## src/rtl/subseq_frame_tx_pkg.sv

```systemverilog
// Shared definitions for the subsequence-sum frame transmitter and its engine.
//   ENG_FRAME_LEN : samples per frame the engine expects
//   ENG_DW        : signed sample width
//   ENG_SW        : sum/result width
//   tx_state_e    : transmitter FSM states
package subseq_frame_tx_pkg;

  localparam int ENG_FRAME_LEN = 8;
  localparam int ENG_DW        = 8;
  localparam int ENG_SW        = 12;

  typedef enum logic [2:0] {
    IDLE = 3'd0,
    GAP  = 3'd1,
    SEND = 3'd2,
    WAIT = 3'd3,
    DONE = 3'd4
  } tx_state_e;

endpackage

```

## src/rtl/subseq_frame_tx_if.sv

```systemverilog
// Sample/result link between the frame transmitter and the subsequence-sum engine.
//   s_valid     : sample valid (transmitter -> engine)
//   s_data      : signed sample (transmitter -> engine)
//   s_valid_out : level-held result valid (engine -> transmitter)
//   s_max_sum   : maximum subsequence sum (engine -> transmitter)
interface subseq_frame_tx_if
  import subseq_frame_tx_pkg::*;
#(
  parameter int DW = ENG_DW,
  parameter int SW = ENG_SW
) ();

  logic                 s_valid;
  logic signed [DW-1:0] s_data;
  logic                 s_valid_out;
  logic [SW-1:0]        s_max_sum;

  modport master (output s_valid, output s_data, input s_valid_out, input s_max_sum);
  modport slave  (input s_valid, input s_data, output s_valid_out, output s_max_sum);

endinterface

```

## src/rtl/subseq_ref_acc.sv

```systemverilog
// Kadane reference accumulator: running partial sum clamped at zero and the
// largest partial sum seen since the last clear.
//   clk, rst : clock, async active-high reset
//   clr      : restart both sums at 0 (wins over en)
//   en       : accumulate din this cycle
//   din      : signed sample
//   max_out  : largest non-negative subsequence sum so far
module subseq_ref_acc
  import subseq_frame_tx_pkg::*;
#(
  parameter int DW = ENG_DW,
  parameter int SW = ENG_SW
) (
  input  logic                 clk,
  input  logic                 rst,
  input  logic                 clr,
  input  logic                 en,
  input  logic signed [DW-1:0] din,
  output logic [SW-1:0]        max_out
);

  logic signed [SW-1:0] par;
  logic signed [SW-1:0] best;
  logic signed [SW-1:0] sum;
  logic signed [SW-1:0] par_next;

  assign sum      = par + {{(SW-DW){din[DW-1]}}, din};
  assign par_next = sum[SW-1] ? '0 : sum;

  always_ff @(posedge clk or posedge rst) begin
    if (rst) begin
      par  <= '0;
      best <= '0;
    end else if (clr) begin
      par  <= '0;
      best <= '0;
    end else if (en) begin
      par <= par_next;
      if (par_next > best) best <= par_next;
    end
  end

  assign max_out = best;

endmodule

```

## src/rtl/subseq_frame_tx.sv

```systemverilog
// Frame transmitter: buffers FRAME_LEN host samples, streams them to the
// engine as one unbroken valid burst, then waits for the engine's result
// (or a timeout) and hands it back to the host.
// Optional reference checker enabled by defining SUBSEQ_TX_CHECK_EN.
//   clk, rst        : clock, async active-high reset
//   wr_en/addr/data : host buffer write (IDLE only)
//   start           : request to send the buffered frame (IDLE only)
//   busy, done      : frame in progress / one-cycle completion pulse
//   timeout_err     : sticky, cleared by the next accepted start
//   result          : captured engine max sum
//   expected        : checker max sum (0 without checker)
//   mismatch        : checker disagreement (0 without checker)
//   eng             : engine link (master side)
//
// state | meaning
// IDLE  | host may write buffer; waits for start
// GAP   | one cycle of s_valid=0 so the engine drops its old s_valid_out
// SEND  | one sample per cycle, no bubbles
// WAIT  | watch for s_valid_out rising edge or timeout
// DONE  | done pulse, then back to IDLE
module subseq_frame_tx
  import subseq_frame_tx_pkg::*;
#(
  parameter int FRAME_LEN = ENG_FRAME_LEN,
  parameter int DW        = ENG_DW,
  parameter int SW        = ENG_SW,
  parameter int TIMEOUT   = 32
) (
  input  logic                 clk,
  input  logic                 rst,
  input  logic                 wr_en,
  input  logic [2:0]           wr_addr,
  input  logic signed [DW-1:0] wr_data,
  input  logic                 start,
  output logic                 busy,
  output logic                 done,
  output logic                 timeout_err,
  output logic [SW-1:0]        result,
  output logic [SW-1:0]        expected,
  output logic                 mismatch,
  subseq_frame_tx_if.master    eng
);

  localparam logic [2:0] S_IDLE = 3'(IDLE);
  localparam logic [2:0] S_GAP  = 3'(GAP);
  localparam logic [2:0] S_SEND = 3'(SEND);
  localparam logic [2:0] S_WAIT = 3'(WAIT);
  localparam logic [2:0] S_DONE = 3'(DONE);

  localparam int AW = (FRAME_LEN > 1) ? $clog2(FRAME_LEN) : 1;
  localparam int IW = $clog2(FRAME_LEN + 1);
  localparam int CW = (TIMEOUT > 1) ? $clog2(TIMEOUT) : 1;
  localparam logic [IW-1:0] IDX_LAST = IW'(FRAME_LEN);
  localparam logic [CW-1:0] CNT_LAST = CW'(TIMEOUT - 1);

  logic [2:0]           state;
  logic [IW-1:0]        idx;   // number of samples already placed on s_data
  logic [CW-1:0]        cnt;
  logic                 vo_prev;
  logic                 vo_rise;
  logic signed [DW-1:0] frame_buf [FRAME_LEN];

  assign vo_rise = eng.s_valid_out && !vo_prev;

  always_ff @(posedge clk or posedge rst) begin
    if (rst) begin
      state       <= S_IDLE;
      idx         <= '0;
      cnt         <= '0;
      vo_prev     <= 1'b0;
      busy        <= 1'b0;
      done        <= 1'b0;
      timeout_err <= 1'b0;
      result      <= '0;
      eng.s_valid <= 1'b0;
      eng.s_data  <= '0;
      for (int i = 0; i < FRAME_LEN; i++) frame_buf[i] <= '0;
    end else begin
      vo_prev <= eng.s_valid_out;
      done    <= 1'b0;
      case (state)
        S_IDLE: begin
          // A write in the start cycle still lands before the first read in GAP.
          if (wr_en) frame_buf[wr_addr] <= wr_data;
          if (start) begin
            state       <= S_GAP;
            busy        <= 1'b1;
            timeout_err <= 1'b0;
            idx         <= '0;
          end
        end
        // GAP loads sample 0 so it appears in the first SEND cycle.
        S_GAP, S_SEND: begin
          if (idx == IDX_LAST) begin
            state       <= S_WAIT;
            eng.s_valid <= 1'b0;
            cnt         <= '0;
          end else begin
            state       <= S_SEND;
            eng.s_valid <= 1'b1;
            eng.s_data  <= frame_buf[idx[AW-1:0]];
            idx         <= idx + 1'b1;
          end
        end
        S_WAIT: begin
          if (vo_rise) begin
            result <= eng.s_max_sum;
            state  <= S_DONE;
            done   <= 1'b1;
          end else if (cnt == CNT_LAST) begin
            timeout_err <= 1'b1;
            state       <= S_DONE;
            done        <= 1'b1;
          end else begin
            cnt <= cnt + 1'b1;
          end
        end
        S_DONE: begin
          state <= S_IDLE;
          busy  <= 1'b0;
        end
        default: begin
          state       <= S_IDLE;
          busy        <= 1'b0;
          eng.s_valid <= 1'b0;
        end
      endcase
    end
  end

`ifdef SUBSEQ_TX_CHECK_EN
  logic          start_ok;
  logic          acc_en;
  logic [SW-1:0] acc_max;

  assign start_ok = (state == S_IDLE) && start;
  // Accumulate each sample as it is loaded onto s_data, so the full-frame
  // maximum is ready on the same edge that enters WAIT.
  assign acc_en   = ((state == S_GAP) || (state == S_SEND)) && (idx != IDX_LAST);

  subseq_ref_acc #(.DW(DW), .SW(SW)) u_ref_acc (
    .clk     (clk),
    .rst     (rst),
    .clr     (start_ok),
    .en      (acc_en),
    .din     (frame_buf[idx[AW-1:0]]),
    .max_out (acc_max)
  );

  always_ff @(posedge clk or posedge rst) begin
    if (rst) begin
      expected <= '0;
      mismatch <= 1'b0;
    end else begin
      if (start_ok) mismatch <= 1'b0;
      if ((state == S_SEND) && (idx == IDX_LAST)) expected <= acc_max;
      if ((state == S_WAIT) && vo_rise) mismatch <= (eng.s_max_sum != expected);
    end
  end
`else
  assign expected = '0;
  assign mismatch = 1'b0;
`endif

endmodule

```

## src/flat_wrapper.sv

```systemverilog
// flat-port wrapper written by rule: the top's interface ports become plain ports
module subseq_frame_tx_flat import subseq_frame_tx_pkg::*;
#(
  parameter int FRAME_LEN = ENG_FRAME_LEN,
  parameter int DW        = ENG_DW,
  parameter int SW        = ENG_SW,
  parameter int TIMEOUT   = 32
)
  (clk, rst, wr_en, wr_addr, wr_data, start, busy, done, timeout_err, result, expected, mismatch, eng_s_valid, eng_s_data, eng_s_valid_out, eng_s_max_sum);
  subseq_frame_tx_if #(.DW(DW), .SW(SW)) eng_i ();
  input  logic clk;
  input  logic rst;
  input  logic wr_en;
  input  logic [2:0] wr_addr;
  input  logic signed [DW-1:0] wr_data;
  input  logic start;
  output logic busy;
  output logic done;
  output logic timeout_err;
  output logic [SW-1:0] result;
  output logic [SW-1:0] expected;
  output logic mismatch;
  output wire logic [$bits(eng_i.s_valid)-1:0] eng_s_valid;
  output wire logic [$bits(eng_i.s_data)-1:0] eng_s_data;
  input wire logic [$bits(eng_i.s_valid_out)-1:0] eng_s_valid_out;
  input wire logic [$bits(eng_i.s_max_sum)-1:0] eng_s_max_sum;
  assign eng_s_valid = eng_i.s_valid;
  assign eng_s_data = eng_i.s_data;
  assign eng_i.s_valid_out = eng_s_valid_out;
  assign eng_i.s_max_sum = eng_s_max_sum;
  subseq_frame_tx #(.FRAME_LEN(FRAME_LEN), .DW(DW), .SW(SW), .TIMEOUT(TIMEOUT)) u_core (.clk(clk), .rst(rst), .wr_en(wr_en), .wr_addr(wr_addr), .wr_data(wr_data), .start(start), .busy(busy), .done(done), .timeout_err(timeout_err), .result(result), .expected(expected), .mismatch(mismatch), .eng(eng_i));
endmodule
```

## config.mk

```make
export PLATFORM = ihp-sg13g2
export DESIGN_NAME = subseq_frame_tx_flat
export DESIGN_NICKNAME = d
export VERILOG_FILES = /design/src/rtl/subseq_frame_tx_pkg.sv /design/src/rtl/subseq_frame_tx_if.sv /design/src/rtl/subseq_ref_acc.sv /design/src/rtl/subseq_frame_tx.sv /design/src/flat_wrapper.sv
export SDC_FILE = /design/constraint.sdc
export NUM_CORES = 1
export LEC_CHECK = 0
export BUFFER_PORTS_ARGS = -buffer_cell sg13g2_buf_2
export CELL_PAD_IN_SITES_DETAIL_PLACEMENT = 0
export CELL_PAD_IN_SITES_GLOBAL_PLACEMENT = 1
export CORE_ASPECT_RATIO = 0.75
export CORE_UTILIZATION = 53
export CTS_BUF_LIST = sg13g2_buf_4 sg13g2_buf_8
export DETAILED_ROUTE_END_ITERATION = 12
export PLACE_DENSITY = 0.92
export SLEW_MARGIN = 25
export SYNTH_ARGS = -nofsm -noshare
export SYNTH_HDL_FRONTEND = slang
export SYNTH_HIERARCHICAL = 1
export SYNTH_SLANG_ARGS = --single-unit
```

## constraint.sdc

```tcl
create_clock -name clk -period 5 [get_ports clk]
set_clock_uncertainty 0.1 [all_clocks]
set_input_delay 1 -clock clk [delete_from_list [all_inputs] [get_ports clk]]
set_output_delay 1 -clock clk [all_outputs]
set_load 0.01 [all_outputs]
```

## ihp-sg13g2_excerpts/config.mk

```make
# From ihp-sg13g2/config.mk (excerpt)
# The design's config.mk overrides what is set with ?=.
export DONT_USE_CELLS += \
sg13g2_lgcp_1 \
sg13g2_sighold \
sg13g2_slgcp_1 \
sg13g2_dfrbp_2
export CORE_MARGIN ?= 17.5
export PLACE_DENSITY ?= 0.65
export MIN_ROUTING_LAYER    ?= Metal2
export MAX_ROUTING_LAYER    ?= Metal5
```

## ihp-sg13g2_excerpts/tech.lef

```lef
# From ihp-sg13g2/lef/sg13g2_tech.lef (excerpt)
LAYER Metal2
  TYPE ROUTING ;
  DIRECTION VERTICAL ;
  PITCH 0.48 ;
  WIDTH 0.20 ;
END Metal2
LAYER Metal3
  TYPE ROUTING ;
  DIRECTION HORIZONTAL ;
  PITCH 0.42 ;
  WIDTH 0.20 ;
END Metal3
LAYER Metal4
  TYPE ROUTING ;
  DIRECTION VERTICAL ;
  PITCH 0.48 ;
  WIDTH 0.20 ;
END Metal4
LAYER Metal5
  TYPE ROUTING ;
  DIRECTION HORIZONTAL ;
  PITCH 0.42 ;
  WIDTH 0.20 ;
END Metal5
# From ihp-sg13g2/lef/sg13g2_stdcell.lef (excerpt)
SITE CoreSite
  CLASS CORE ;
  SIZE 0.48 BY 3.78 ;
END CoreSite
```

## ihp-sg13g2_excerpts/setRC.tcl

```tcl
# From ihp-sg13g2/setRC.tcl (excerpt)
# kohm/um and pF/um, for estimates until the routed wires are extracted.
set_layer_rc -layer Metal2 -resistance 2.53519E-03 -capacitance 1.69121E-04
set_layer_rc -layer Metal3 -resistance 1.54329E-03 -capacitance 1.82832E-04
set_layer_rc -layer Metal4 -resistance 6.31424E-04 -capacitance 1.66454E-04
set_layer_rc -layer Metal5 -resistance 6.84051E-04 -capacitance 8.57431E-05
set_wire_rc -signal -resistance 2.07259E-03 -capacitance 1.73072E-04
set_wire_rc -clock -resistance 2.48603E-03 -capacitance 1.44812E-04
```

## ihp-sg13g2_excerpts/cells.lib

```liberty
/* Parts of the Liberty data used for synthesis and timing (excerpt, values as in the source).
   Cells: for some kinds of gate, the type with the most total area after synthesis of the first
   run. Some cells of the worst setup path after synthesis of the first run are included. Some of
   that path's arcs have their delay table, in full. Everything else is left out. */
/* ihp-sg13g2/lib/sg13g2_stdcell_typ_1p20V_25C.lib */
library (sg13g2_stdcell_typ_1p20V_25C) {
  delay_model : table_lookup;
  capacitive_load_unit (1,pf);
  leakage_power_unit : "1pW";
  time_unit : "1ns";
  voltage_unit : "1V";
  nom_temperature : 25;
  nom_voltage : 1.2;
  operating_conditions (sg13g2_stdcell_typ_1p20V_25C) {
    process : 1;
    temperature : 25;
    voltage : 1.2;
  }
  lu_table_template (TIMING_DELAY_7x7ds1) {
    variable_1 : input_net_transition;
    variable_2 : total_output_net_capacitance;
  }
  cell (sg13g2_buf_1) {
    area : 7.2576;
    cell_leakage_power : 110.317;
    pin (X) {
      direction : "output";
      function : "A";
      max_capacitance : 0.3;
    }
    pin (A) {
      direction : "input";
      capacitance : 0.00226339;
      rise_capacitance : 0.00229273;
      fall_capacitance : 0.00223405;
    }
  }
  cell (sg13g2_dfrbpq_1) {
    area : 48.9888;
    cell_leakage_power : 510.516;
    pin (Q) {
      direction : "output";
      function : "IQ";
      max_capacitance : 0.3;
    }
    pin (CLK) {
      direction : "input";
      capacitance : 0.00276968;
      rise_capacitance : 0.00296935;
      fall_capacitance : 0.00253673;
    }
    pin (D) {
      direction : "input";
      capacitance : 0.00141962;
      rise_capacitance : 0.00140953;
      fall_capacitance : 0.00142972;
    }
    pin (RESET_B) {
      direction : "input";
      capacitance : 0.00508666;
      rise_capacitance : 0.00509659;
      fall_capacitance : 0.00507838;
    }
    ff (IQ,IQN) {
      clear : "RESET_B'";
      clocked_on : "CLK";
      next_state : "D";
    }
  }
  cell (sg13g2_inv_1) {
    area : 5.4432;
    pin (Y) {
      direction : "output";
      function : "!(A)";
      max_capacitance : 0.3;
      timing () {
        related_pin : "A";
        timing_sense : negative_unate;
        timing_type : combinational;
        cell_rise (TIMING_DELAY_7x7ds1) {
          index_1 ("0.0186, 0.0966, 0.174, 0.3294, 0.6408, 1.263, 2.5074");
          index_2 ("0.001, 0.0234, 0.039, 0.0648, 0.108, 0.18, 0.3");
          values ( \
            "0.0205647, 0.0848969, 0.128137, 0.199515, 0.318905, 0.518173, 0.849492", \
            "0.0398334, 0.127379, 0.172342, 0.243951, 0.363448, 0.563548, 0.894211", \
            "0.0494593, 0.16103, 0.211237, 0.285953, 0.405855, 0.604919, 0.93662", \
            "0.06145, 0.213087, 0.276414, 0.363301, 0.491278, 0.693125, 1.02497", \
            "0.0755205, 0.288689, 0.374069, 0.487653, 0.64212, 0.86334, 1.20383", \
            "0.0904964, 0.386189, 0.508826, 0.663145, 0.869187, 1.1435, 1.52963", \
            "0.103076, 0.507299, 0.680755, 0.904929, 1.19043, 1.56201, 2.05537" \
          );
        }
      }
    }
    pin (A) {
      direction : "input";
      capacitance : 0.00286745;
      rise_capacitance : 0.0029192;
      fall_capacitance : 0.00281571;
    }
  }
  cell (sg13g2_mux2_1) {
    area : 18.144;
    cell_leakage_power : 246.339;
    pin (X) {
      direction : "output";
      function : "(!S*A0)+(S*A1)";
      max_capacitance : 0.3;
    }
    pin (A0) {
      direction : "input";
      capacitance : 0.00278055;
      rise_capacitance : 0.00282301;
      fall_capacitance : 0.00273808;
    }
    pin (A1) {
      direction : "input";
      capacitance : 0.00288461;
      rise_capacitance : 0.0029269;
      fall_capacitance : 0.00284232;
    }
    pin (S) {
      direction : "input";
      capacitance : 0.00505031;
      rise_capacitance : 0.00509659;
      fall_capacitance : 0.00500403;
    }
  }
  cell (sg13g2_nor3_2) {
    area : 16.3296;
    pin (Y) {
      direction : "output";
      function : "!(A+B+C)";
      max_capacitance : 0.6;
      timing () {
        related_pin : "C";
        timing_sense : negative_unate;
        timing_type : combinational;
        cell_rise (TIMING_DELAY_7x7ds1) {
          index_1 ("0.0186, 0.0966, 0.174, 0.3294, 0.6408, 1.263, 2.5074");
          index_2 ("0.001, 0.0468, 0.078, 0.1296, 0.216, 0.36, 0.6");
          values ( \
            "0.0462979, 0.253526, 0.390759, 0.617562, 0.997037, 1.62928, 2.68308", \
            "0.0695274, 0.282839, 0.420789, 0.648393, 1.02916, 1.66096, 2.71514", \
            "0.0837911, 0.313448, 0.451341, 0.678827, 1.05892, 1.69223, 2.74592", \
            "0.103388, 0.372808, 0.514885, 0.74282, 1.1224, 1.75539, 2.80949", \
            "0.131708, 0.469908, 0.631673, 0.872589, 1.25616, 1.88833, 2.94145", \
            "0.171893, 0.606864, 0.806901, 1.08925, 1.50625, 2.1514, 3.20189", \
            "0.229713, 0.794729, 1.05377, 1.40776, 1.91268, 2.63493, 3.73142" \
          );
        }
      }
    }
    pin (A) {
      direction : "input";
      capacitance : 0.00575969;
      rise_capacitance : 0.00569391;
      fall_capacitance : 0.00582547;
    }
    pin (B) {
      direction : "input";
      capacitance : 0.0057518;
      rise_capacitance : 0.00575015;
      fall_capacitance : 0.00575344;
    }
    pin (C) {
      direction : "input";
      capacitance : 0.00557185;
      rise_capacitance : 0.00574315;
      fall_capacitance : 0.00540054;
    }
  }
}
```

* Cells and area after synthesis of the first run, for the excerpt's cell types
Cells by type:
- dfrbpq_1 | count 101, area of all instances 4947.9 µm²
- mux2_1 | count 92, area of all instances 1669.2 µm²
- buf_1 | count 21, area of all instances 152.4 µm²
- inv_1 | count 14, area of all instances 76.2 µm²
- nor3_2 | count 3, area of all instances 49.0 µm²
- types not in the excerpt (27) | count 92, area of all instances 1348.0 µm²
- total | count 323, area of all instances 8242.7 µm²

* Slew, load and delay along the worst setup path after synthesis of the first run
Ideal clock, no wire load.
Launch: kind input to register, arrival at the input port 1.0000 ns
Arc by arc:
- inv_1 | timing arc A -> Y, edge in and out fall -> rise, input slew 0.0000 ns, load 0.0031 pF, arc delay 0.0216 ns
- nand4_1 | timing arc C -> Y, edge in and out rise -> fall, input slew 0.0172 ns, load 0.0190 pF, arc delay 0.2221 ns
- nor3_2 | timing arc C -> Y, edge in and out fall -> rise, input slew 0.2395 ns, load 0.0408 pF, arc delay 0.3060 ns
- mux2_1 | timing arc S -> X, edge in and out rise -> fall, input slew 0.3040 ns, load 0.0014 pF, arc delay 0.2201 ns
At the end point: arrival time 1.7697 ns, data required time 4.7784 ns, slack 3.0086 ns

==> results of run 1 <==
-- flip-flops by register name, summed over array words and instances, names as in the netlist --
register	cells
u_core/vo_prev	1
u_core/cnt	5
u_core/done	1
u_core/result	12
u_core/eng.s_data	8
u_core/busy	1
u_core/idx	4
u_core/state	3
u_core/eng.s_valid	1
u_core/timeout_err	1
u_core/frame_buf	64
-- path summary, 6_finish.rpt --
path                       cells after the start  slack [ns]                    to
max in group clk                               5        2.80  u_core/frame_buf[63]
hold reg to reg                                2        0.20           u_core/busy
setup reg to reg                               4        3.26  u_core/frame_buf[63]
setup / recovery                               6        2.80   u_core/frame_buf[8]
hold / removal                                 2        0.20           u_core/busy
min in group asynchronous                      2        1.03  u_core/frame_buf[59]
-- cells by family after synthesis --
logic type | Yosys count | share of synthesized area (%)
xor gates and xnor gates | 2 | 0.352
AOI/OAI and AO/OA | 25 | 2.99
buffers and inverters | 40 | 3.37
other | 1 | 0.0880
muxes | 108 | 27.6
and+or+nand+nor | 46 | 5.53
DFF | 101 | 60.0
-- Yosys cell counts --
library cell	number	area, µm²
or3_1	1	12.7
o21ai_1	13	118
buf_2	3	27.2
and2_1	2	18.1
and3_1	1	12.7
or2_1	2	18.1
nor3_2	3	49.0
nand3b_1	3	38.1
and4_1	1	14.5
xor2_1	1	14.5
mux4_1	16	610
tielo	1	7.26
nand4_1	2	21.8
nand2_1	4	29.0
a21oi_1	6	54.4
nand2b_1	2	18.1
buf_1	21	152
mux2_1	92	1670
dfrbpq_1	101	4950
inv_2	1	7.26
a22oi_1	2	21.7
nor2b_1	3	27.2
a221oi_1	1	14.5
nand3_1	8	72.6
inv_1	14	76.2
nor2_1	6	43.5
buf_4	1	14.5
xnor2_1	1	14.5
nor4_1	3	32.7
a21o_1	3	38.1
nor2_2	1	10.9
nor3_1	4	36.3
-- power breakdown --
part	switching, mW	internal, mW	total, mW
Clock	0.195	0.254	0.450
Combinational	0.281	0.450	0.731
Sequential	0.128	1.56	1.69
Total	0.604	2.26	2.87
-- area by class of cell --
cell class	count	area (µm²)	share of cell area, %
Timing Repair Buffer	77	651	7.04
Sequential cell	101	4950	53.5
Inverter	15	83.5	0.902
Clock inverter	11	59.9	0.647
Clock buffer	17	401	4.34
Multi-Input combinational cell	181	3010	32.5
Tie cell	13	94.3	1.02
-- critical path: cells and delay by family --
kind,cells,cell delay (ns)
buffers and inverters,6,1.15
-- through the flow --
stage,hold WS [ns],setup WS (ns)
floorplan,0.180,1.95
global placement,0.180,2.58
detailed placement,0.188,2.56
CTS,0.197,2.80
global route,0.215,2.71
finish,0.199,2.80
-- metal layers --
metal | GRT usage, % | part of all wire [%] | up-vias
Metal1 | - | - | 1425
Metal2 | 18.1 | 51 | 1332
Metal3 | 12.3 | 47 | 51
Metal5 | 0 | 0 | -
Metal4 | 0 | 2.0 | 0
==> summary.md, run 1 <==
| Metric | Value |
|---|---|
| Outcome | finished with violations |
| Failing checks | max-fanout violations |
| Htree depth | 4 |
| N_taps | 0 |
| Yosys reg bits | 101 |
| Fin cells | 415 |
| IO buf count | 51 |
| Final HPWL DP | 9930 µm |
| GRT Total Usage | 7.44% |
| CP Data Required Time | 4.96 ns |
| Max Clock Freq | 454 MHz |
| Reg2reg start | u_core/state[1] |
| Diode count | 0 |
| First-pass GRT wire length | 21200 µm |
| Critical Path, Cell by Cell | buf_2 > inv_1 > buf_1 > buf_1 > buf_1 > buf_1 |
| Critical path type | input port to asynchronous set/reset pin |
| Post-DP Area | 8790 µm² |
| Vias per cell | 6.77 |
| Setup TNS | 0 ns |
| RePlAce Congestion | 0.498 |
| Clk slew on worst S/H paths | 0.03 ns |
| # Post-CTS Setup Buffers | 0 |
| Final core utilization | 60.9% |
| Power density over the cells | 310 nW/µm² |
| DR iter-0 viols | 224 |
| CP max stage delay | 0.25 ns |
| Cells after DPL | 387 |
| Max cap viols | 0 |
| Pre-antenna DRT Iters | 4 |
| Die X | 179 µm |
| Clk sinks | 101 |
| Vias after detailed routing | 2808 |
| Number of cell rows | 28 |
| Maximum root-to-sink buffer count | 2 |
| Total CTS buffers | 17 |
| Worst skew pair latency | 0.23 ns |
| Fin crit period | 2.20 ns |
| Critical Path Source Type | input port |
| Endpoints failing hold | 0 |
| Vias in the first global route | 3065 |
| Antenna violations before repair | 0 |
| Wire length on Metal2 | 6900 µm |
| CP startpoint | rst |
| Metal4 WL | 266 µm |
| Total Wirelength | 13600 µm |
| P&R area growth vs syn | 12.2% |
| Commonest non-fill, non-tap cell in the layout | dfrbpq_1 |
| Largest net degree at the start of global routing | 17 |
| CP arrival | 2.15 ns |
| WL Metal3 | 6460 µm |
| Post-route ant nets | 0 |
| Final worst path period share | 44.0% |
| Die footprint | 25600 µm² |
| Core box area | 15200 µm² |
| Tot Pwr | 2.87 mW |
| Share of post-route cells with drive strength above 1 | 17.6% |
| Post-DR wirelength/cell | 32.8 µm |
| Total grt overflow | 0 |
| LEAKAGE | 435 nW |
| Commonest cells after routing, fill and taps aside | 101 x dfrbpq_1, 92 x mux2_1, 51 x buf_2 |
| Cell area after synthesis | 8240 µm² |
| Final Net Count | 434 |
| CP Capture Type | asynchronous set/reset pin |
| Cell mode on critical path | buf_1 |
| Max-slew violation count | 0 |
| RSZ-0062 raised after global routing | false |
| Sequential share of the synthesized area | 60.0% |
| # DRC | 0 |
| # IOs | 65 |
| Mean Syn Cell Area | 25.5 µm² |
| Slowest-stage cell, CP | buf_1 |
| Layout fillers | 716 |
| Rel. slew slack | 71.8% |
| Final Instance Area | 9250 µm² |
| Max-fanout violation count | 1 |
| Hold Buf Count CTS | 0 |
| Hold Startpoint | u_core/busy |
| Critical path peak fanout | 8 |
| Hold Path Class | flip-flop to flip-flop |
| Post-Synthesis Cells | 323 |
| Slew @ Worst Pin | 0.706 ns |
| Final setup fails | 0 |
| VDD IR max | 3.05 mV |
| Yosys warning total | 4 |
| Die height | 143 µm |
| CTS tree | done |
| Root buffer cell | buf_8 |
| Post-CTS sizing | 0 |
| Synth unique cells | 32 |
| Initial Util | 54.3% |
Note: power is estimated with default switching activity, not from simulation.
==> inputs of run 2 (changes only) <==
--- a/config.mk
+++ b/config.mk
@@ -5,14 +5,15 @@
 export SDC_FILE = /design/constraint.sdc
 export NUM_CORES = 1
 export LEC_CHECK = 0
+export ABC_AREA = 1
 export BUFFER_PORTS_ARGS = -buffer_cell sg13g2_buf_2
 export CELL_PAD_IN_SITES_DETAIL_PLACEMENT = 0
 export CELL_PAD_IN_SITES_GLOBAL_PLACEMENT = 1
 export CORE_ASPECT_RATIO = 0.75
-export CORE_UTILIZATION = 53
+export CORE_UTILIZATION = 42
 export CTS_BUF_LIST = sg13g2_buf_4 sg13g2_buf_8
 export DETAILED_ROUTE_END_ITERATION = 12
-export PLACE_DENSITY = 0.92
+export PLACE_DENSITY = 0.83
 export SLEW_MARGIN = 25
 export SYNTH_ARGS = -nofsm -noshare
 export SYNTH_HDL_FRONTEND = slang
==> constraint.sdc (replaced) <==
create_clock -name clk -period 1.9 [get_ports clk]
set_clock_uncertainty 0.1 [all_clocks]
set_input_delay 0.38 -clock clk [delete_from_list [all_inputs] [get_ports clk]]
set_output_delay 0.38 -clock clk [all_outputs]
set_load 0.01 [all_outputs]
==> run 2 against run 1 <==
Effect of this change:
- the run still ends with max-fanout violations unresolved
- clock-buffer cell count unchanged
- clock power rose to 2.7 times the previous value
- global-route usage shrank 0.59 points
- sequential power increased to 2.6 times the previous value
==> summary.md, run 2 <==
| Metric | Value |
|---|---|
| CP bufs+invs | 2 (was 6) |
| Max Clock Freq | 708 MHz |
| Sequential share of the synthesized area | 59.0% (was 60.0%) |
| GRT Total Usage | 6.86% (was 7.44%) |
| Hold Buf Count CTS | 0 (unchanged) |
| Power density over the cells | 754 nW/µm² (was 310 nW/µm²) |
| Pre-antenna DRT Iters | 4 (unchanged) |
| VDD IR max | 7.45 mV (was 3.05 mV) |
| Share of post-route cells with drive strength above 1 | 15.5% (was 17.6%) |
| Slowest-stage cell, CP | nor2_1 (was buf_1) |
| Fin cells | 607 (was 415) |
| Cells after DPL | 579 (was 387) |
| Synth area leader | dfrbpq_1 (unchanged) |
| # DRC | 0 (unchanged) |
| Antenna violations before repair | 0 (unchanged) |
| Max-fanout violation count | 1 (unchanged) |
| N_taps | 0 (unchanged) |
| Vias per cell | 5.91 (was 6.77) |
| Initial Util | 42.6% (was 54.3%) |
| Diode count | 0 (unchanged) |
| Vias in the first global route | 3759 (was 3065) |
| Total CTS buffers | 17 (unchanged) |
| Slew @ Worst Pin | 0.406 ns (was 0.706 ns) |
| Critical Path Source Type | flip-flop (was input port) |
| Yosys reg bits | 101 (unchanged) |
| CTS tree | done (unchanged) |
| Most flop-heavy register | u_core/frame_buf (unchanged) |
| Commonest non-fill, non-tap cell in the layout | nand2_1 (was dfrbpq_1) |
| CP arrival | 1.43 ns (was 2.15 ns) |
| Biggest regs | u_core/frame_buf x64, u_core/result x12, u_core/eng.s_data x8 (unchanged) |
| Wire length on Metal2 | 7640 µm (was 6900 µm) |
| Synth unique cells | 22 (was 32) |
| Total grt overflow | 0 (unchanged) |
| Cell area after synthesis | 8380 µm² (was 8240 µm²) |
| CP delay by family, top | simple AND/OR/NAND/NOR gates (was buffers and inverters) |
| Worst skew pair latency | 0.23 ns (about the same) |
| Hold Path Class | input port to flip-flop (was flip-flop to flip-flop) |
| CP Data Required Time | 1.91 ns (was 4.96 ns) |
| Most common cell in the synthesized netlist | nand2_1 (was dfrbpq_1) |
| CP Capture Type | flip-flop (was asynchronous set/reset pin) |
| # Post-CTS Setup Buffers | 0 (unchanged) |
| Die height | 157 µm (was 143 µm) |
| RSZ-0062 raised after global routing | false (unchanged) |
| RePlAce Congestion | 0.480 (was 0.498) |
| Post-CTS sizing | 0 (unchanged) |
| Rel. slew slack | 83.8% (was 71.8%) |
| Setup TNS | 0 ns (unchanged) |
| Final HPWL DP | 11800 µm (was 9930 µm) |
| Core box area | 19700 µm² (was 15200 µm²) |
| Final worst path period share | 74.4% |
| Clk sinks | 101 (unchanged) |
| Post-Synthesis Cells | 500 (was 323) |
| CP max stage delay | 0.33 ns (was 0.25 ns) |
| First-pass GRT wire length | 24200 µm (was 21200 µm) |
| Die footprint | 31200 µm² (was 25600 µm²) |
| Die X | 198 µm (was 179 µm) |
| Outcome | finished with violations (unchanged) |
| Final Net Count | 626 (was 434) |
| Main synth FF type | dfrbpq_1 (unchanged) |
| Fin crit period | 1.41 ns |
| Endpoints failing hold | 0 (unchanged) |
| Vias after detailed routing | 3588 (was 2808) |
| Critical path peak fanout | 7 (was 8) |
| Total Wirelength | 15500 µm (was 13600 µm) |
| Largest net degree at the start of global routing | 17 (unchanged) |
| Root buffer cell | buf_8 (unchanged) |
| Critical path type | flip-flop to flip-flop (was input port to asynchronous set/reset pin) |
| Failing checks | max-fanout violations (unchanged) |
| Max-slew violation count | 0 (unchanged) |
| Metal4 WL | 243 µm (was 266 µm) |
| Final setup fails | 0 (unchanged) |
| Post-route ant nets | 0 (unchanged) |
| Max cap viols | 0 (unchanged) |
| # IOs | 65 (unchanged) |
| Area contributors post-synth | dfrbpq_1 59%, nand2_1 12%, o21ai_1 7.7%, mux2_1 2.6%, nor2b_1 2.2% (was dfrbpq_1 60%, mux2_1 20%, mux4_1 7.4%, buf_1 1.8%, o21ai_1 1.4%) |
| Number of cell rows | 32 (was 28) |
| LEAKAGE | 681 nW (was 435 nW) |
| Top post-synthesis cells by count | 143 x nand2_1, 101 x dfrbpq_1, 71 x o21ai_1, 29 x inv_1, 20 x nor2b_1 (was 101 x dfrbpq_1, 92 x mux2_1, 21 x buf_1, 16 x mux4_1, 14 x inv_1) |
| Yosys warning total | 4 (unchanged) |
| P&R area growth vs syn | 12.8% (was 12.2%) |
| DR iter-0 viols | 148 (was 224) |
| Htree depth | 4 (unchanged) |
| Critical Path, Cell by Cell | inv_1 > nor2_1 > buf_2 > a21oi_1 > nor2b_1 > nor2_1 > nand2_1 > nand2_1 (was buf_2 > inv_1 > buf_1 > buf_1 > buf_1 > buf_1) |
| WL Metal3 | 7630 µm (was 6460 µm) |
| Clk slew on worst S/H paths | 0.03 ns (about the same) |
| Final core utilization | 48.0% (was 60.9%) |
| Worst hold slack | 0.144 ns (was 0.199 ns) |
| Synth top area share | 59.0% (was 60.0%) |
| IO buf count | 51 (unchanged) |
| Maximum root-to-sink buffer count | 2 (unchanged) |
| Post-DR wirelength/cell | 25.6 µm (was 32.8 µm) |
| Mean Syn Cell Area | 16.8 µm² (was 25.5 µm²) |
| Commonest cells after routing, fill and taps aside | 143 x nand2_1, 101 x dfrbpq_1, 71 x o21ai_1 (was 101 x dfrbpq_1, 92 x mux2_1, 51 x buf_2) |
| Max reg flops | 64 (unchanged) |
-- run 2: metal layers --
metal | vias up | share of wire, % | global-route usage, %
Metal5 | - | 0 | 0
Metal4 | 0 | 1.6 | 0
Metal3 | 43 | 49 | 12.2
Metal2 | 1639 | 49 | 15.6
Metal1 | 1906 | - | -
-- run 2: logic make-up (layout without fill, tap and decap cells) --
kind of cell / Yosys count / in the layout / share of synthesized area (%)
buffers and inverters: 58 / 153 / 5.22
XOR/XNOR: 2 / 2 / 0.346
flip-flops: 101 / 101 / 59.0
multiplexers: 12 / 12 / 2.60
AO/OA/AOI/OAI: 101 / 101 / 11.2
AND/OR/NAND/NOR: 225 / 225 / 21.6
other: 1 / 13 / 0.0866
-- run 2: path summary, 6_finish.rpt --
path                                  from                    to  slack, ns  depth (start not counted)
max                          u_core/idx[0]  u_core/eng.s_data[2]       0.49                          8
min                        eng_s_valid_out        u_core/vo_prev       0.14                          1
max reg2reg                  u_core/idx[0]  u_core/eng.s_data[2]       0.49                          8
min reg2reg                    u_core/busy           u_core/busy       0.19                          2
max in group asynchronous              rst  u_core/frame_buf[37]       0.72                          5
min in group asynchronous              rst         u_core/cnt[0]       0.33                          2
-- run 2: area by class of cell --
cell class	instances	area [µm²]
Clock buffer	17	401
Clock inverter	11	59.9
Fill cell	1177	10200
Inverter	30	167
Multi-Input combinational cell	340	2990
Sequential cell	101	4950
Tie cell	13	94.3
Timing Repair Buffer	95	793
-- run 2: report_power, final --
group | switching [mW] | internal (mW)
clock network | 0.525 | 0.670
registers | 0.292 | 4.01
logic | 0.964 | 0.667
total | 1.78 | 5.35
-- run 2: stage by stage --
| step | cell area, µm² | total power, mW | setup slack, ns |
|---|---|---|---|
| global route | 9450 | 7.51 | 0.414 |
| CTS | 9450 | 7.18 | 0.498 |
| global placement | 8990 | 5.91 | 0.545 |
| finish | 9450 | 7.13 | 0.487 |
| detailed placement | 8990 | 5.96 | 0.459 |
| floorplan | 8470 | 5.36 | 0.329 |
==> inputs of run 3 (changes only) <==
==> constraint.sdc (replaced) <==
create_clock -name clk -period 1.3 [get_ports clk]
set_clock_uncertainty 0.1 [all_clocks]
set_input_delay 0.26 -clock clk [delete_from_list [all_inputs] [get_ports clk]]
set_output_delay 0.26 -clock clk [all_outputs]
set_load 0.01 [all_outputs]
==> run 3 against run 2 <==
Effect of this change:
- the run still ends with max-fanout violations unresolved
- highest routed layer unchanged
- critical endpoint is now u_core/frame_buf[4]
- global-route usage grew 0.22 points
- die area stayed put
- worst setup slack worse by 0.40 ns
- clock power grew 46%
- largest cell class unchanged
==> summary.md, run 3 (same netlist as run 2, synthesis figures left out) <==
| Metric | Value |
|---|---|
| Final setup fails | 0 (unchanged) |
| Vias in the first global route | 3941 (was 3759) |
| Dpl ws | 0.0524 ns (was 0.459 ns) |
| IO buf count | 51 (unchanged) |
| CTS tree | done (unchanged) |
| Final worst path period share | 93.6% (was 74.4%) |
| Setup TNS | 0 ns (unchanged) |
| CP max stage delay | 0.21 ns (was 0.33 ns) |
| Power density over the cells | 1100 nW/µm² (was 754 nW/µm²) |
| Number of cell rows | 32 (unchanged) |
| Max-fanout violation count | 1 (unchanged) |
| Outcome | finished with violations (unchanged) |
| Commonest cells after routing, fill and taps aside | 142 x nand2_1, 100 x dfrbpq_1, 80 x buf_2 (was 143 x nand2_1, 101 x dfrbpq_1, 71 x o21ai_1) |
| Pre-antenna DRT Iters | 4 (unchanged) |
| LEAKAGE | 679 nW (was 681 nW) |
| Worst hold slack | 0.0264 ns (was 0.144 ns) |
| Initial Util | 42.6% (unchanged) |
| Die height | 157 µm (unchanged) |
| Reg2reg start | u_core/state[1] (was u_core/idx[0]) |
| Slowest-stage cell, CP | nor3_2 (was nor2_1) |
| Total Wirelength | 15900 µm (was 15500 µm) |
| Hold Path Class | input port to flip-flop (unchanged) |
| First-pass GRT wire length | 25400 µm (was 24200 µm) |
| Worst skew pair latency | 0.23 ns (about the same) |
| Vias per cell | 5.96 (was 5.91) |
| RR Endpoint | u_core/frame_buf[4] (was u_core/eng.s_data[2]) |
| Hold Buf Count CTS | 0 (unchanged) |
| WHS Path Cells | 1 (unchanged) |
| Post-route ant nets | 0 (unchanged) |
| Post-DR wirelength/cell | 25.5 µm (was 25.6 µm) |
| Htree depth | 4 (unchanged) |
| Post-DP Area | 9100 µm² (was 8990 µm²) |
| Metal4 Use GR | 0.0293% (was 0%) |
| Diode count | 0 (unchanged) |
| # IOs | 65 (unchanged) |
| RSZ-0062 raised after global routing | false (unchanged) |
| Max reg flops | 64 (unchanged) |
| VDD IR max | 18.1 mV (was 7.45 mV) |
| Die footprint | 31200 µm² (unchanged) |
| Final Net Count | 643 (was 626) |
| Slew @ Worst Pin | 0.247 ns (was 0.406 ns) |
| Share of post-route cells with drive strength above 1 | 19.2% (was 15.5%) |
| RePlAce Congestion | 0.471 (was 0.480) |
| CP arrival | 1.20 ns (was 1.43 ns) |
| Fin crit period | 1.22 ns (was 1.41 ns) |
| Vias after detailed routing | 3720 (was 3588) |
| CP Capture Type | flip-flop (unchanged) |
| Hold Startpoint | eng_s_valid_out (unchanged) |
| GR Util Metal3 | 12.7% (was 12.2%) |
| CP Data Required Time | 1.29 ns (was 1.91 ns) |
| Clk slew on worst S/H paths | 0.03 ns (about the same) |
| P&R area growth vs syn | 14.9% (was 12.8%) |
| GRT Total Usage | 7.08% (was 6.86%) |
| Critical Path Source Type | flip-flop (unchanged) |
| Biggest regs | u_core/frame_buf x64, u_core/result x12, u_core/eng.s_data x8 (unchanged) |
| Rel. slew slack | 90.2% (was 83.8%) |
| Max-slew violation count | 0 (unchanged) |
| Root buffer cell | buf_8 (unchanged) |
| Clk sinks | 101 (unchanged) |
| Worst reg2reg path depth | 6 (was 8) |
| N_taps | 0 (unchanged) |
| Antenna violations before repair | 0 (unchanged) |
| Die X | 198 µm (unchanged) |
| Critical path peak fanout | 8 (was 7) |
| Max Clock Freq | 822 MHz (was 708 MHz) |
| Critical Path, Cell by Cell | nor2_2 > nand2_2 > nor3_2 > nand2_2 > buf_2 > o21ai_1 (was inv_1 > nor2_1 > buf_2 > a21oi_1 > nor2b_1 > nor2_1 > nand2_1 > nand2_1) |
| Most flop-heavy register | u_core/frame_buf (unchanged) |
| Setup ws final | 0.0837 ns (was 0.487 ns) |
| Busiest layer in global routing | Metal2 (unchanged) |
| Final Instance Area | 9640 µm² (was 9450 µm²) |
| Core box area | 19700 µm² (unchanged) |
| Failing checks | max-fanout violations (unchanged) |
| Final HPWL DP | 12000 µm (was 11800 µm) |
| Max cap viols | 0 (unchanged) |
| Commonest non-fill, non-tap cell in the layout | nand2_1 (unchanged) |
| Hold Crit Endpoint | u_core/vo_prev (unchanged) |
| Total CTS buffers | 17 (unchanged) |
| Cell mode on critical path | nand2_2 |
| Total grt overflow | 0 (unchanged) |
| R2R Setup Slk | 0.08 ns (was 0.49 ns) |
| Largest net degree at the start of global routing | 17 (unchanged) |
| Endpoints failing hold | 0 (unchanged) |
| GRT Metal2 Usage | 15.8% (was 15.6%) |
| Critical path type | flip-flop to flip-flop (unchanged) |
| DR iter-0 viols | 169 (was 148) |
| Maximum root-to-sink buffer count | 2 (unchanged) |
| # DRC | 0 (unchanged) |
## run 3: worst max path at each step
stage	from	endpoint	slack, ns
finish	u_core/state[1]	u_core/frame_buf[4]	0.08
global route	u_core/state[0]	u_core/frame_buf[33]	0.0006
CTS	u_core/state[0]	u_core/frame_buf[54]	0.05
detailed placement	u_core/state[0]	u_core/frame_buf[52]	0.05
global placement	u_core/state[0]	u_core/frame_buf[54]	0.10
floorplan	u_core/state[0]	u_core/frame_buf[0]	0.24
## run 3: repair_timing
action,CTS,global route
setup endpoints to repair,0,50
resized for setup,0,13
setup buffers,0,5
## run 3: worst max-delay path, delay by kind of cell, from the launching register on
family | cells | cell delay (ns)
flip-flops | 1 | 0.19
buffers and inverters | 1 | 0.14
AO/OA/AOI/OAI | 1 | 0.12
AND/OR/NAND/NOR | 4 | 0.54
## run 3: cell type report
class | instances | area (µm²)
Sequential cell | 101 | 4950
Timing Repair Buffer | 112 | 965
Tie cell | 13 | 94.3
Multi-Input combinational cell | 340 | 3000
Fill cell | 1143 | 10000
Clock buffer | 17 | 401
Inverter | 30 | 171
Clock inverter | 11 | 59.9
## run 3: per-stage QoR
| stage | power, mW | util, % | std cells |
|---|---|---|---|
| 3_3_place_gp | 8.76 | 46.3 | 591 |
| 6_report | 10.6 | 49.0 | 624 |
| 4_1_cts | 10.6 | 48.6 | 619 |
| 5_1_grt | 11.2 | 49.0 | 624 |
| 2_1_floorplan | 7.83 | - | 512 |
| 3_5_place_dp | 8.82 | 46.3 | 591 |
## run 3: layer usage
layer   share of wire, %  routed length, µm
Metal3                49               7720
Metal5                 0                  0
Metal2                49               7770
Metal4               2.5                403
## run 3: power breakdown
group	total (mW)	internal (mW)	switching [mW]
combinational	2.55	1.07	1.48
sequential	6.30	5.87	0.431
clock	1.75	0.979	0.767
total	10.6	7.92	2.68
